===== config.mk =====
export PLATFORM = asap7
export DESIGN_NAME = hamming_serial_rx
export DESIGN_NICKNAME = d
export VERILOG_FILES = /design/src/rtl/hamming_serial_rx.sv
export SDC_FILE = /design/constraint.sdc
export NUM_CORES = 1
export LEC_CHECK = 0
export BUFFER_PORTS_ARGS = -buffer_cell BUFx2_ASAP7_75t_R
export CAP_MARGIN = 10
export CORE_MARGIN = 1
export CORE_UTILIZATION = 61
export CORNER = BC
export CTS_BUF_LIST = BUFx8_ASAP7_75t_R
export CTS_CLUSTER_DIAMETER = 8
export DETAILED_ROUTE_END_ITERATION = 8
export PLACE_DENSITY = 0.83
export SLEW_MARGIN = 20
export SYNTH_ARGS = -nofsm -noshare
export SYNTH_HDL_FRONTEND = slang
export SYNTH_SLANG_ARGS = --single-unit

===== constraint.sdc =====
# times in ps, capacitances in fF
create_clock -name clk -period 225 [get_ports clk]
set_clock_uncertainty 20 [all_clocks]
set_input_delay 22.5 -clock clk [delete_from_list [all_inputs] [get_ports clk]]
set_output_delay 22.5 -clock clk [all_outputs]
set_load 0.5 [all_outputs]

===== src/rtl/hamming_serial_rx.sv =====
// hamming_serial_rx: strobe-fed serial Hamming receiver with single-error correction
// Ports: clk, rst (sync, active-high); d_in/strobe_in serial bit and async strobe;
// d_disp corrected data; valid decode pulse; err_corr/err_pos/err_unc status of last frame;
// busy partial frame pending; abort pulse when a partial frame times out.
// Define HAMMING_SECDED_EN to append an overall parity bit (SECDED, frame length N+1).
module hamming_serial_rx #(
  parameter int DATA_W      = 4,
  parameter int PAR_W       = 3,
  parameter int TIMEOUT_CYC = 1024
) (
  input  logic              clk,
  input  logic              rst,
  input  logic              d_in,
  input  logic              strobe_in,
  output logic [DATA_W-1:0] d_disp,
  output logic              valid,
  output logic              err_corr,
  output logic [PAR_W-1:0]  err_pos,
  output logic              err_unc,
  output logic              busy,
  output logic              abort
);
  localparam int N = DATA_W + PAR_W;
`ifdef HAMMING_SECDED_EN
  localparam int FL = N + 1;
`else
  localparam int FL = N;
`endif
  localparam int CW = $clog2(FL + 1);
  localparam int TW = $clog2(TIMEOUT_CYC + 2);
  typedef enum logic {COLLECT, DECODE} state_t;
  state_t state, state_nx;
  logic s1, s2, s3, d1, d2;
  logic [FL:1] cw;
  logic [CW-1:0] bit_cnt;
  logic [TW-1:0] tcnt;
  logic stb_edge, last_bit, tmo, dec, corr, unc;
  logic [PAR_W-1:0] syn;
  logic [N:1] fix;
  logic [DATA_W-1:0] dat;
  always_ff @(posedge clk)
    if (rst) {s1, s2, s3, d1, d2} <= '0;
    else {s1, s2, s3, d1, d2} <= {strobe_in, s1, s2, d_in, d1};
  assign stb_edge = s2 & ~s3;
  assign busy     = bit_cnt != '0;
  assign last_bit = 32'(bit_cnt) == FL - 1;
  // an edge in the timeout cycle keeps the frame alive
  assign tmo = TIMEOUT_CYC != 0 && busy && !stb_edge && 32'(tcnt) == TIMEOUT_CYC - 1;
  always_ff @(posedge clk)
    state <= rst ? COLLECT : state_nx;
  always_comb
    state_nx = (state == COLLECT && stb_edge && last_bit) ? DECODE : COLLECT;
  always_comb
    dec = state == DECODE;
  always_comb begin
    int k;
    syn = '0;
    for (int i = 1; i <= N; i++) if (cw[i]) syn ^= PAR_W'(i);
`ifdef HAMMING_SECDED_EN
    // overall parity mismatch marks a single error; syndrome 0 then blames the parity bit
    corr = (^cw) && 32'(syn) <= N;
    unc  = !corr && syn != '0;
`else
    corr = syn != '0 && 32'(syn) <= N;
    unc  = 32'(syn) > N;
`endif
    for (int i = 1; i <= N; i++) fix[i] = cw[i] ^ (corr && syn == PAR_W'(i));
    dat = '0;
    k = 0;
    for (int i = 1; i <= N; i++)
      if ((i & (i - 1)) != 0 && k < DATA_W) begin
        dat[k] = fix[i];
        k++;
      end
  end
  always_ff @(posedge clk)
    if (rst) begin
      cw       <= '0;
      bit_cnt  <= '0;
      tcnt     <= '0;
      d_disp   <= '0;
      valid    <= 1'b0;
      err_corr <= 1'b0;
      err_pos  <= '0;
      err_unc  <= 1'b0;
      abort    <= 1'b0;
    end else begin
      valid <= dec;
      abort <= tmo;
      // bit_cnt is already 0 in DECODE, so an edge there starts the next frame
      if (stb_edge) begin
        for (int i = 1; i <= FL; i++) if (CW'(i - 1) == bit_cnt) cw[i] <= d2;
        bit_cnt <= last_bit ? '0 : bit_cnt + 1'b1;
        tcnt    <= '0;
      end else if (tmo) begin
        bit_cnt <= '0;
        tcnt    <= '0;
      end else tcnt <= busy ? tcnt + 1'b1 : '0;
      if (dec) begin
        err_corr <= corr;
        err_pos  <= syn;
        err_unc  <= unc;
        if (!unc) d_disp <= dat;
      end
    end
endmodule


Word-level counts from Yosys, hierarchy flattened

Cells that the tools add are included.

Flip-flop bits (word level): 37
Input bits: 4
Output and inout bits: 12
Logic and storage cells: 80

$add $sub $neg: 2
Equal/unequal tests: 12
Mux-type cells: 11
Bitwise operators: 14
Reduce and logical (&&, ||, !) cells: 21

Operators with widths:

| operator                | count |
|---|---|
| $mux W3                 | 7 |
| $reduce_and A2 Y1       | 7 |
| $eq A3 B3 Y1 const B    | 4 |
| $add A11 B1 Y11 const B | 1 |
| $eq A11 B10 Y1 const B  | 1 |
| $eq A3 B3 Y1 const A    | 3 |
| $logic_and A1 B1 Y1     | 8 |
| $eq A2 B3 Y1 const A    | 2 |
| $not A2 Y2              | 3 |
| $reduce_bool A3 Y1      | 2 |
| $mux W2                 | 2 |
| $reduce_or A4 Y1        | 1 |
| $xor A1 B1 Y1           | 4 |
| $add A3 B1 Y3 const B   | 1 |
| $eq A1 B3 Y1 const A    | 1 |
| $eq A3 B2 Y1 const B    | 1 |
| $logic_not A3 Y1        | 1 |
| $not A1 Y1              | 3 |
| $not A3 Y3              | 1 |
| $mux W1                 | 2 |
| $not A1 Y1 const A      | 2 |
| $reduce_bool A2 Y1      | 1 |
| $and A1 B1 Y1           | 1 |
| $logic_not A1 Y1        | 1 |

Logic depth before layout (Yosys ltp)

Gate-level depths: netlist (run 1).

Depth after elaboration: 14
Mapped depth: 5
Gate-level depth less buffers: 4

Worst setup path after synthesis (run 1)

No wires, ideal clock.

Path kind: reg-to-reg
Start: register tcnt[0]
End: register tcnt[9]
Library setup time: 15.1 ps
Data arrival time: 168.6 ps
Required time: 189.9 ps
Setup slack: 21.3 ps
Cell stages (with the launch flop): 5
Path buffers: 0
Clock period less this slack: 203.7 ps
Cell sequence: DFFHQNx1 > OR5x1 > OR5x1 > XNOR2x2 > AND2x2

Word-level cells in the longest chain between the ends: 3
Elaborated cells between the ends (all ways): 4
Those cells by class: add/sub (1); eq/ne (1); reduce/logical (2)

Ends and longest elaborated chain:

| item                                                                    | RTL line | text |
|---|---|---|
| from (decl)                                                             | 36       | `logic [TW-1:0] tcnt;` |
| from (signal assigned)                                                  | 98       | `end else tcnt <= busy ? tcnt + 1'b1 : '0;` |
| parallel branches: the longest is 3 deep, another holds $add A11 B1 Y11 | -        |  |

Several ways; the timed one is not identified.
A chain may end at the register's enable or synchronous reset.

Worst setup path after layout (run 1)

Start: register tcnt[3]
End: register tcnt[1]

Word-level cells in the longest chain between the ends: 3

Ends and longest elaborated chain:

| item                       | RTL line | text |
|---|---|---|
| $eq A11 B10 Y1             | 48       | `assign tmo = TIMEOUT_CYC != 0 && busy && !stb_edge && 32'(tcnt) == TIMEOUT_CYC - 1;` |
| $logic_and A1 B1 Y1        | 48       |  |
| $reduce_or A4 Y1 (no line) | -        |  |

No other way between the ends.

==> results of run 1 <==
==> cell usage after synthesis <==
| library cell | n | share of area [%] |
|---|---|---|
| AND5x1 | 5 | 2.3 |
| NOR3x1 | 1 | 0.63 |
| AND2x4 | 2 | 1.1 |
| OR5x1 | 4 | 1.8 |
| TIELOx1 | 1 | 0.17 |
| AND2x2 | 4 | 1.4 |
| OR3x4 | 1 | 0.51 |
| OR2x4 | 2 | 0.91 |
| NOR2x1 | 7 | 2.4 |
| AND4x1 | 5 | 2.0 |
| OA21x2 | 4 | 1.6 |
| XNOR2x2 | 9 | 5.7 |
| XOR2x2 | 6 | 3.8 |
| AO21x1 | 3 | 1.0 |
| OR4x1 | 7 | 2.8 |
| OR3x1 | 6 | 2.1 |
| AND3x2 | 3 | 1.2 |
| DFFHQNx1 | 37 | 42 |
| OAI21x1 | 1 | 0.46 |
| OA31x2 | 1 | 0.86 |
| OR4x2 | 1 | 0.46 |
| NAND2x1 | 15 | 5.1 |
| OR2x2 | 2 | 0.69 |
| INVx1 | 24 | 4.1 |
| OA211x2 | 11 | 5.0 |
| AOI21x1 | 4 | 1.8 |
| BUFx2 | 7 | 2.0 |
| AND3x1 | 13 | 4.5 |
| AOI211x1 | 2 | 1.4 |
==> power by group <==
group           total, W  internal, W  switching, W
sequential      0.000255     0.000252    0.00000311
clock           0.000202     0.000121     0.0000803
combinational  0.0000232    0.0000107     0.0000125
==> final timing paths <==
check / end / depth (start not counted)
worst min register to register: d2 / 1
worst min-delay path: d1 / 4
worst max register to register: tcnt[1] / 4
worst max-delay path: tcnt[1] / 4
==> sequential cells by signal, summed over array words and instances (netlist names) <==
register,count
dec,1
bit_cnt,3
tcnt,11
s2,1
err_corr,1
cw,7
err_pos,3
d_disp,4
s3,1
d2,1
valid,1
d1,1
s1,1
abort,1
==> worst max-delay path, cell delays in order, from the launching register on <==
cell and delay (ps):
DFFHQNx1 43, OR5x1 48, OR5x1 45, OA21x2 28, AND2x4 17
==> timing repair <==
item / in CTS / in global routing
setup buffers: 0 / 0
hold buffers: 5 / 0
endpoints found under the hold margin: 4 / 0
==> final cells by class <==
cell class | instances | area share, %
Tap cell | 46 | 4.57
Multi-Input combinational cell | 119 | 44.8
Sequential cell | 37 | 36.8
Inverter | 24 | 3.58
Clock buffer | 6 | 3.58
Tie cell | 1 | 0.149
Timing Repair Buffer | 24 | 6.41
Clock inverter | 1 | 0.149
==> metrics by stage <==
step	cell area [um2]	setup slack, ps	power, W
2_1_floorplan	25.5	21.3	0.000279
3_3_place_gp	27.9	23.0	0.000283
3_5_place_dp	27.9	19.8	0.000283
4_1_cts	29.3	19.7	0.000482
5_1_grt	29.3	14.5	0.000488
6_report	29.3	17.4	0.000480
==> per-layer routing <==
metal / global-route usage (%) / share of wire (%) / vias to the layer above
M3: 16.1 / 52 / 79
M5: 1.64 / 1.6 / 0
M2: 14.5 / 37 / 868
M1: - / - / 694
M7: 0 / 0 / -
M6: 0 / 0 / 0
M4: 3.06 / 8.6 / 7
==> kinds of logic after synthesis <==
group / Yosys count
xor+xnor: 15
compound gates: 26
flops: 37
buf+inv: 31
simple gates: 78
other cells: 1
==> impl_metrics.env, run 1 <==
export IMPL_dp_cells=246
export IMPL_vias_per_cell=6.39
export IMPL_synth_xor_area_share_pct=9.42
export IMPL_grt_use_total_pct=7.29
export IMPL_finalHoldViolCount=0
export IMPL_layout_nets=216
export IMPL_wl_m3_um=202
export IMPL_drt_iter0_markers=41
export IMPL_cts_resized=0
export IMPL_worst_pin_slew_ps=64.0
export IMPL_synth_cells=188
export IMPL_grt_max_degree=13
export IMPL_remaining_drc_errors=0
export IMPL_synth_comb_area_leader="simple AND/OR/NAND/NOR gates"
export IMPL_drive_gt1_share_pct=35.8
export IMPL_n_fill_cell=196
export IMPL_finish_utilization_pct=73.5
export IMPL_rrSetupSlack_ps=17
export IMPL_wl_m4_um=33
export IMPL_multi_input_area_um2=13.1
export IMPL_holdWs_ps=2.10
export IMPL_cts_tree="built"
export IMPL_grt_pass1_vias=1556
export IMPL_hpwl_um=286
export IMPL_io_pins=16
export IMPL_syn_area_per_cell_um2=0.136
export IMPL_portBuffers=14
export IMPL_criticalPathCategory="reg2reg"
export IMPL_regArea_um2=10.8
export IMPL_fmax_mhz=4820
export IMPL_cts_sinks=37
export IMPL_synth_compound_area_share_pct=12.2
export IMPL_crit_path_start_kind="flip-flop"
export IMPL_slew_headroom_pct=80.0
export IMPL_yosysUniqueCellTypes=29
export IMPL_finalSetupViolCount=0
export IMPL_first_pass_iters=3
export IMPL_drv_slew=0
export IMPL_grt_pass1_wl_um=660
export IMPL_final_cell_mix="DFFHQNx1 (37), INVx1 (25), BUFx2 (19), NAND2x1 (15), AND3x1 (13)"
export IMPL_path_clk_slew_ps=11
export IMPL_cp_arrival_ps=218
export IMPL_power_density_mw_per_mm2=16300
export IMPL_cts_buffers=5
export IMPL_ys_seq_area_share_pct=42.3
export IMPL_vias=1648
export IMPL_rows=23
export IMPL_maxCapViolCount=0
export IMPL_ys_ff_latch=37
export IMPL_avgRoutedWirePerCell_um=1.49
export IMPL_synth_nets=192
export IMPL_netlist_area_um2=25.5
export IMPL_die_w_um=8.47
export IMPL_area_growth_pct=14.9
export IMPL_cts_buffer_depth=2
export IMPL_status="finished clean"
export IMPL_die_h_um=8.47
export IMPL_crit_path_end_kind="flip-flop"
export IMPL_synth_simple_area_share_pct=29.9
export IMPL_yosysWarnings=1
export IMPL_synthAdderAreaFrac_pct=0
export IMPL_crit_start="tcnt[3]"
export IMPL_die_area_um2=71.7
export IMPL_insertion_delay_ps=35
export IMPL_finalCriticalPeriod_ps=208
export IMPL_routabilityCongestion=0.501
export IMPL_fin_setup_tns_ps=0
export IMPL_drt_m2_wl_um=143
export IMPL_fin_cells=258
export IMPL_gr_total_overflow=0
export IMPL_worst_hold_startpoint="d_in"
export IMPL_diodes=0
export IMPL_clock_root_buffer="BUFx8"
export IMPL_rsz0062_at_grt="no"
export IMPL_r2r_start="tcnt[3]"
export IMPL_wirelength_um=385
export IMPL_coreArea_um2=39.9
export IMPL_worstPathMaxFanout=6
export IMPL_hold_path_class="in2reg"
export IMPL_period_share_pct=92.3
export IMPL_cts_htree_levels=2
export IMPL_required_ps=236
export IMPL_peakVddDrop_mv=6.81
export IMPL_final_common_cell="DFFHQNx1"
export IMPL_ant_nets=0
export IMPL_start_util_pct=64.0
export IMPL_p_leak_nw=19.4
Note: power is estimated with default switching activity, not from simulation.
==> run 2: changes to the inputs <==
CTS_CLUSTER_SIZE = 28   (was default)
RECOVER_POWER = 100   (was default)
==> run 2 against run 1 <==
Against the previous run:
- core utilization is 0.11 points lower
- hold slack better by 0.11 ps
- power down 0.20%
- critical endpoint unchanged
- setup slack about the same
==> impl_metrics.env, run 2 (synthesis gave the netlist of run 1 again) <==
export IMPL_postCtsSetupRepairBufs=0
export IMPL_finalCriticalPeriod_ps=208
export IMPL_cts_resized=0
export IMPL_busiest_layer="M3"
export IMPL_status="finished clean"
export IMPL_cts_sinks=37
export IMPL_avgRoutedWirePerCell_um=1.50
export IMPL_io_pins=16
export IMPL_cts_buffers=5
export IMPL_m3_usage_pct=16.1
export IMPL_dp_cells=246
export IMPL_final_common_cell="DFFHQNx1"
export IMPL_layout_nets=216
export IMPL_remaining_drc_errors=0
export IMPL_period_share_pct=92.3
export IMPL_criticalPathCategory="reg2reg"
export IMPL_coreArea_um2=39.9
export IMPL_fin_setup_tns_ps=0
export IMPL_worst_pin_slew_ps=63.4
export IMPL_largest_reg_flops=11
export IMPL_ant_nets=0
export IMPL_grt_max_degree=13
export IMPL_rows=23
export IMPL_drv_slew=0
export IMPL_finalSetupViolCount=0
export IMPL_worstPathMaxFanout=6
export IMPL_vias_per_cell=6.40
export IMPL_die_w_um=8.47
export IMPL_hold_path_class="in2reg"
export IMPL_first_pass_iters=2
export IMPL_routabilityCongestion=0.501
export IMPL_crit_path_end_kind="flip-flop"
export IMPL_maxCapViolCount=0
export IMPL_area_growth_pct=14.7
export IMPL_peakVddDrop_mv=6.80
export IMPL_finalHoldViolCount=0
export IMPL_insertion_delay_ps=35
export IMPL_cts_buffer_depth=2
export IMPL_hpwl_um=286
export IMPL_die_h_um=8.47
export IMPL_reg2regPathDepth=4
export IMPL_p_leak_nw=19.3
export IMPL_portBuffers=14
export IMPL_rsz0062_at_grt="no"
export IMPL_hold_depth=4
export IMPL_power_density_mw_per_mm2=16300
export IMPL_grt_use_total_pct=7.29
export IMPL_gr_total_overflow=0
export IMPL_max_flop_register="tcnt"
export IMPL_holdWs_ps=2.22
export IMPL_final_cell_mix="DFFHQNx1 (37), INVx1 (25), BUFx2 (21), NAND2x1 (15), AND3x1 (13)"
export IMPL_die_area_um2=71.7
export IMPL_path_clk_slew_ps=11
export IMPL_diodes=0
export IMPL_drive_gt1_share_pct=35.4
export IMPL_slew_headroom_pct=80.2
export IMPL_grt_pass1_vias=1556
export IMPL_fin_cells=258
export IMPL_drt_iter0_markers=21
export IMPL_start_util_pct=64.0
export IMPL_vias=1652
export IMPL_cts_htree_levels=2
export IMPL_cts_tree="built"
export IMPL_cp_arrival_ps=218
export IMPL_grt_pass1_wl_um=660
export IMPL_wirelength_um=386
export IMPL_fmax_mhz=4820
export IMPL_largestRegisters="tcnt: 11 flops, cw: 7 flops, d_disp: 4 flops"
export IMPL_clock_root_buffer="BUFx8"
export IMPL_grtUsagem4_pct=3.06
export IMPL_ctsHoldBuffers=5
export IMPL_crit_path_start_kind="flip-flop"
export IMPL_required_ps=236
export IMPL_grtUsagem2_pct=14.5
export IMPL_total_power_w=0.000479
==> run 2: layer usage <==
| layer | vias to the layer above | routed length [um] |
|---|---|---|
| M5 | 0 | 6 |
| M6 | 0 | 0 |
| M4 | 7 | 31 |
| M3 | 65 | 203 |
| M1 | 694 | - |
| M7 | - | 0 |
| M2 | 886 | 145 |
==> run 2: worst max-delay path: stages (launching register included) <==
cell and delay (ps):
DFFHQNx1 43, OR5x1 48, OR5x1 45, OA21x2 27, AND2x4 17
==> run 2: layout make-up <==
| type | count | area [um2] |
|---|---|---|
| clock buffer | 6 | 1.05 |
| tap | 46 | 1.34 |
| tie | 1 | 0.0437 |
| clock inverter | 1 | 0.0437 |
| fill | 199 | 10.6 |
| inverter | 24 | 1.05 |
| multi-input combinational | 119 | 13.1 |
| sequential | 37 | 10.8 |
| timing repair buffer | 24 | 1.85 |
==> run 2: final timing paths <==
path / startpoint / endpoint / slack (ps)
min reg2reg: d1 / d2 / 14
min: d_in / d1 / 2
max reg2reg: tcnt[3] / tcnt[1] / 17
max: tcnt[3] / tcnt[1] / 17
==> run 2: metrics by stage <==
stage	utilization, %	area (um2)	worst slack (ps)
after CTS	73.5	29.3	19.7
after global routing	73.4	29.3	14.5
after detailed placement	69.9	27.9	19.8
after global placement	69.9	27.9	23.0
after floorplan	-	25.5	21.3
final	73.4	29.3	17.3
==> run 2: where the power goes <==
part | switching, W | internal, W | total, W
registers | 0.00000314 | 0.000252 | 0.000255
clock network | 0.0000796 | 0.000121 | 0.000201
logic | 0.0000124 | 0.0000104 | 0.0000229
total | 0.0000952 | 0.000383 | 0.000479
==> run 3: changes to the inputs <==
CORE_MARGIN = 2   (was 1)
CORE_UTILIZATION = 62   (was 61)
PLACE_DENSITY = 0.84   (was 0.83)
clock period = 270 ps   (was 225 ps; I/O delays follow)
==> run 3 against run 2 <==
Against the previous run:
- sequential share of layout area up 0.58 points
- critical path depth is the same
- maximum frequency is 1.6% lower
- clock-buffer cell count shrank 1
- largest cell class unchanged
- via count shrank 2.2%
- sequential power shrank 17%
- wire length increased by 1.0%
- core utilization increased by 0.10 points
- hold slack got worse by 1.8 ps
- combinational power decreased by 21%
==> impl_metrics.env, run 3 (synthesis gave the netlist of run 1 again) <==
export IMPL_fmax_mhz=4740
export IMPL_grt_pass1_vias=1546
export IMPL_die_h_um=10.4
export IMPL_max_flop_register="tcnt"
export IMPL_max_stage_delay_ps=50
export IMPL_worst_path_buf_inv=0
export IMPL_n_fill_cell=218
export IMPL_grt_pass1_wl_um=673
export IMPL_worstReg2RegEnd="tcnt[1]"
export IMPL_cts_buffers=5
export IMPL_ant_nets=0
export IMPL_hold_depth=3
export IMPL_coreArea_um2=39.2
export IMPL_critPathMostFrequentCell="OR5x1"
export IMPL_cts_buffer_depth=2
export IMPL_first_pass_iters=3
export IMPL_r2r_start="tcnt[0]"
export IMPL_vias=1616
export IMPL_io_pins=16
export IMPL_finalSetupViolCount=0
export IMPL_holdWs_ps=0.375
export IMPL_cp_arrival_ps=224
export IMPL_gr_total_overflow=0
export IMPL_crit_path_start_kind="flip-flop"
export IMPL_cts_tree="built"
export IMPL_finalHoldViolCount=0
export IMPL_postCtsSetupRepairBufs=0
export IMPL_worst_hold_startpoint="rst"
export IMPL_grt_use_total_pct=4.54
export IMPL_area_growth_pct=13.0
export IMPL_cts_htree_levels=2
export IMPL_ctsHoldBuffers=4
export IMPL_path_cells="OR5x1, OR5x1, OA21x2, AND2x4"
export IMPL_fin_setup_tns_ps=0
export IMPL_final_cell_mix="DFFHQNx1 (37), INVx1 (24), BUFx2 (18), NAND2x1 (15), AND3x1 (13)"
export IMPL_insertion_delay_ps=36
export IMPL_die_area_um2=108
export IMPL_rows=23
export IMPL_drt_iter0_markers=77
export IMPL_crit_path_end_kind="flip-flop"
export IMPL_rrSetupSlack_ps=59
export IMPL_routabilityCongestion=0.506
export IMPL_largest_reg_flops=11
export IMPL_cts_sinks=37
export IMPL_avgRoutedWirePerCell_um=1.54
export IMPL_peakVddDrop_mv=4.76
export IMPL_diodes=0
export IMPL_required_ps=283
export IMPL_wirelength_um=390
export IMPL_start_util_pct=65.1
export IMPL_drv_slew=0
export IMPL_slew_headroom_pct=67.1
export IMPL_largestRegisters="tcnt: 11 flops, cw: 7 flops, d_disp: 4 flops"
export IMPL_path_clk_slew_ps=12
export IMPL_period_share_pct=78.1
export IMPL_remaining_drc_errors=0
export IMPL_maxCapViolCount=0
export IMPL_hold_end="cw[6]"
export IMPL_criticalPathCategory="reg2reg"
export IMPL_worst_pin_slew_ps=105
export IMPL_rsz0062_at_grt="no"
export IMPL_status="finished clean"
export IMPL_cts_resized=0
export IMPL_drive_gt1_share_pct=35.1
export IMPL_layout_nets=211
export IMPL_hpwl_um=290
export IMPL_finalCriticalPeriod_ps=211
export IMPL_reg2regPathDepth=4
export IMPL_p_leak_nw=18.6
export IMPL_hold_path_class="in2reg"
export IMPL_portBuffers=14
export IMPL_clock_root_buffer="BUFx8"
export IMPL_final_common_cell="DFFHQNx1"
export IMPL_die_w_um=10.4
export IMPL_power_density_mw_per_mm2=13700
export IMPL_grt_max_degree=20
export IMPL_slowest_stage="DFFHQNx1"
export IMPL_cpLargestDelayFamily="simple AND/OR/NAND/NOR gates"
export IMPL_worstPathMaxFanout=6
export IMPL_vias_per_cell=6.36
[run 3: changes by cell type in the layout (fill, tap and decap cells not counted), sizes merged]
cell  before  now
INV       25   27
BUF       30   24
[run 3: worst max-delay path by stage]
stage | startpoint | to | slack [ps] | cells past startpoint
CTS | tcnt[0] | tcnt[1] | 60 | 4
global placement | tcnt[0] | tcnt[9] | 63 | 4
global route | tcnt[0] | tcnt[1] | 56 | 4
floorplan | tcnt[0] | tcnt[9] | 66 | 4
finish | tcnt[0] | tcnt[1] | 59 | 4
detailed placement | tcnt[0] | tcnt[9] | 60 | 4
[run 3: final cells by class]
type,count,area (um2),share of cell area [%]
tap,46,1.34,4.65
timing repair buffer,19,1.40,4.85
inverter,24,1.05,3.64
tie,1,0.0437,0.152
multi-input combinational,119,13.1,45.6
clock buffer,5,0.875,3.03
sequential,37,10.8,37.4
clock inverter,3,0.204,0.708
[run 3: stage by stage]
step / instances / power, W / setup slack, ps / area, um2 / utilization (%)
floorplan: 188 / 0.000233 / 66.3 / 25.5 / -
global placement: 242 / 0.000235 / 62.6 / 27.5 / 70.0
detailed placement: 242 / 0.000235 / 59.5 / 27.5 / 70.0
CTS: 254 / 0.000396 / 60.0 / 28.8 / 73.5
global route: 254 / 0.000404 / 55.9 / 28.8 / 73.5
finish: 254 / 0.000395 / 59.0 / 28.8 / 73.5
[run 3: where the power goes]
part           switching [W]  internal (W)
clock network      0.0000754     0.0000888
logic              0.0000100    0.00000807
registers         0.00000289      0.000209
[run 3: layer usage]
layer  up-vias  GRT usage (%)  wire length, um
M2         859           9.55              163
M1         685              -                -
M4          11           2.09               27
M7           -              0                0
M6           0              0                0
M3          61           9.14              191
M5           0           1.28                8
[run 3: tightest hold or removal path: cells and delay by family]
| kind | cells | cell delay [ps] |
|---|---|---|
| AO/OA/AOI/OAI | 1 | 8 |
| buffers and inverters | 2 | 31 |
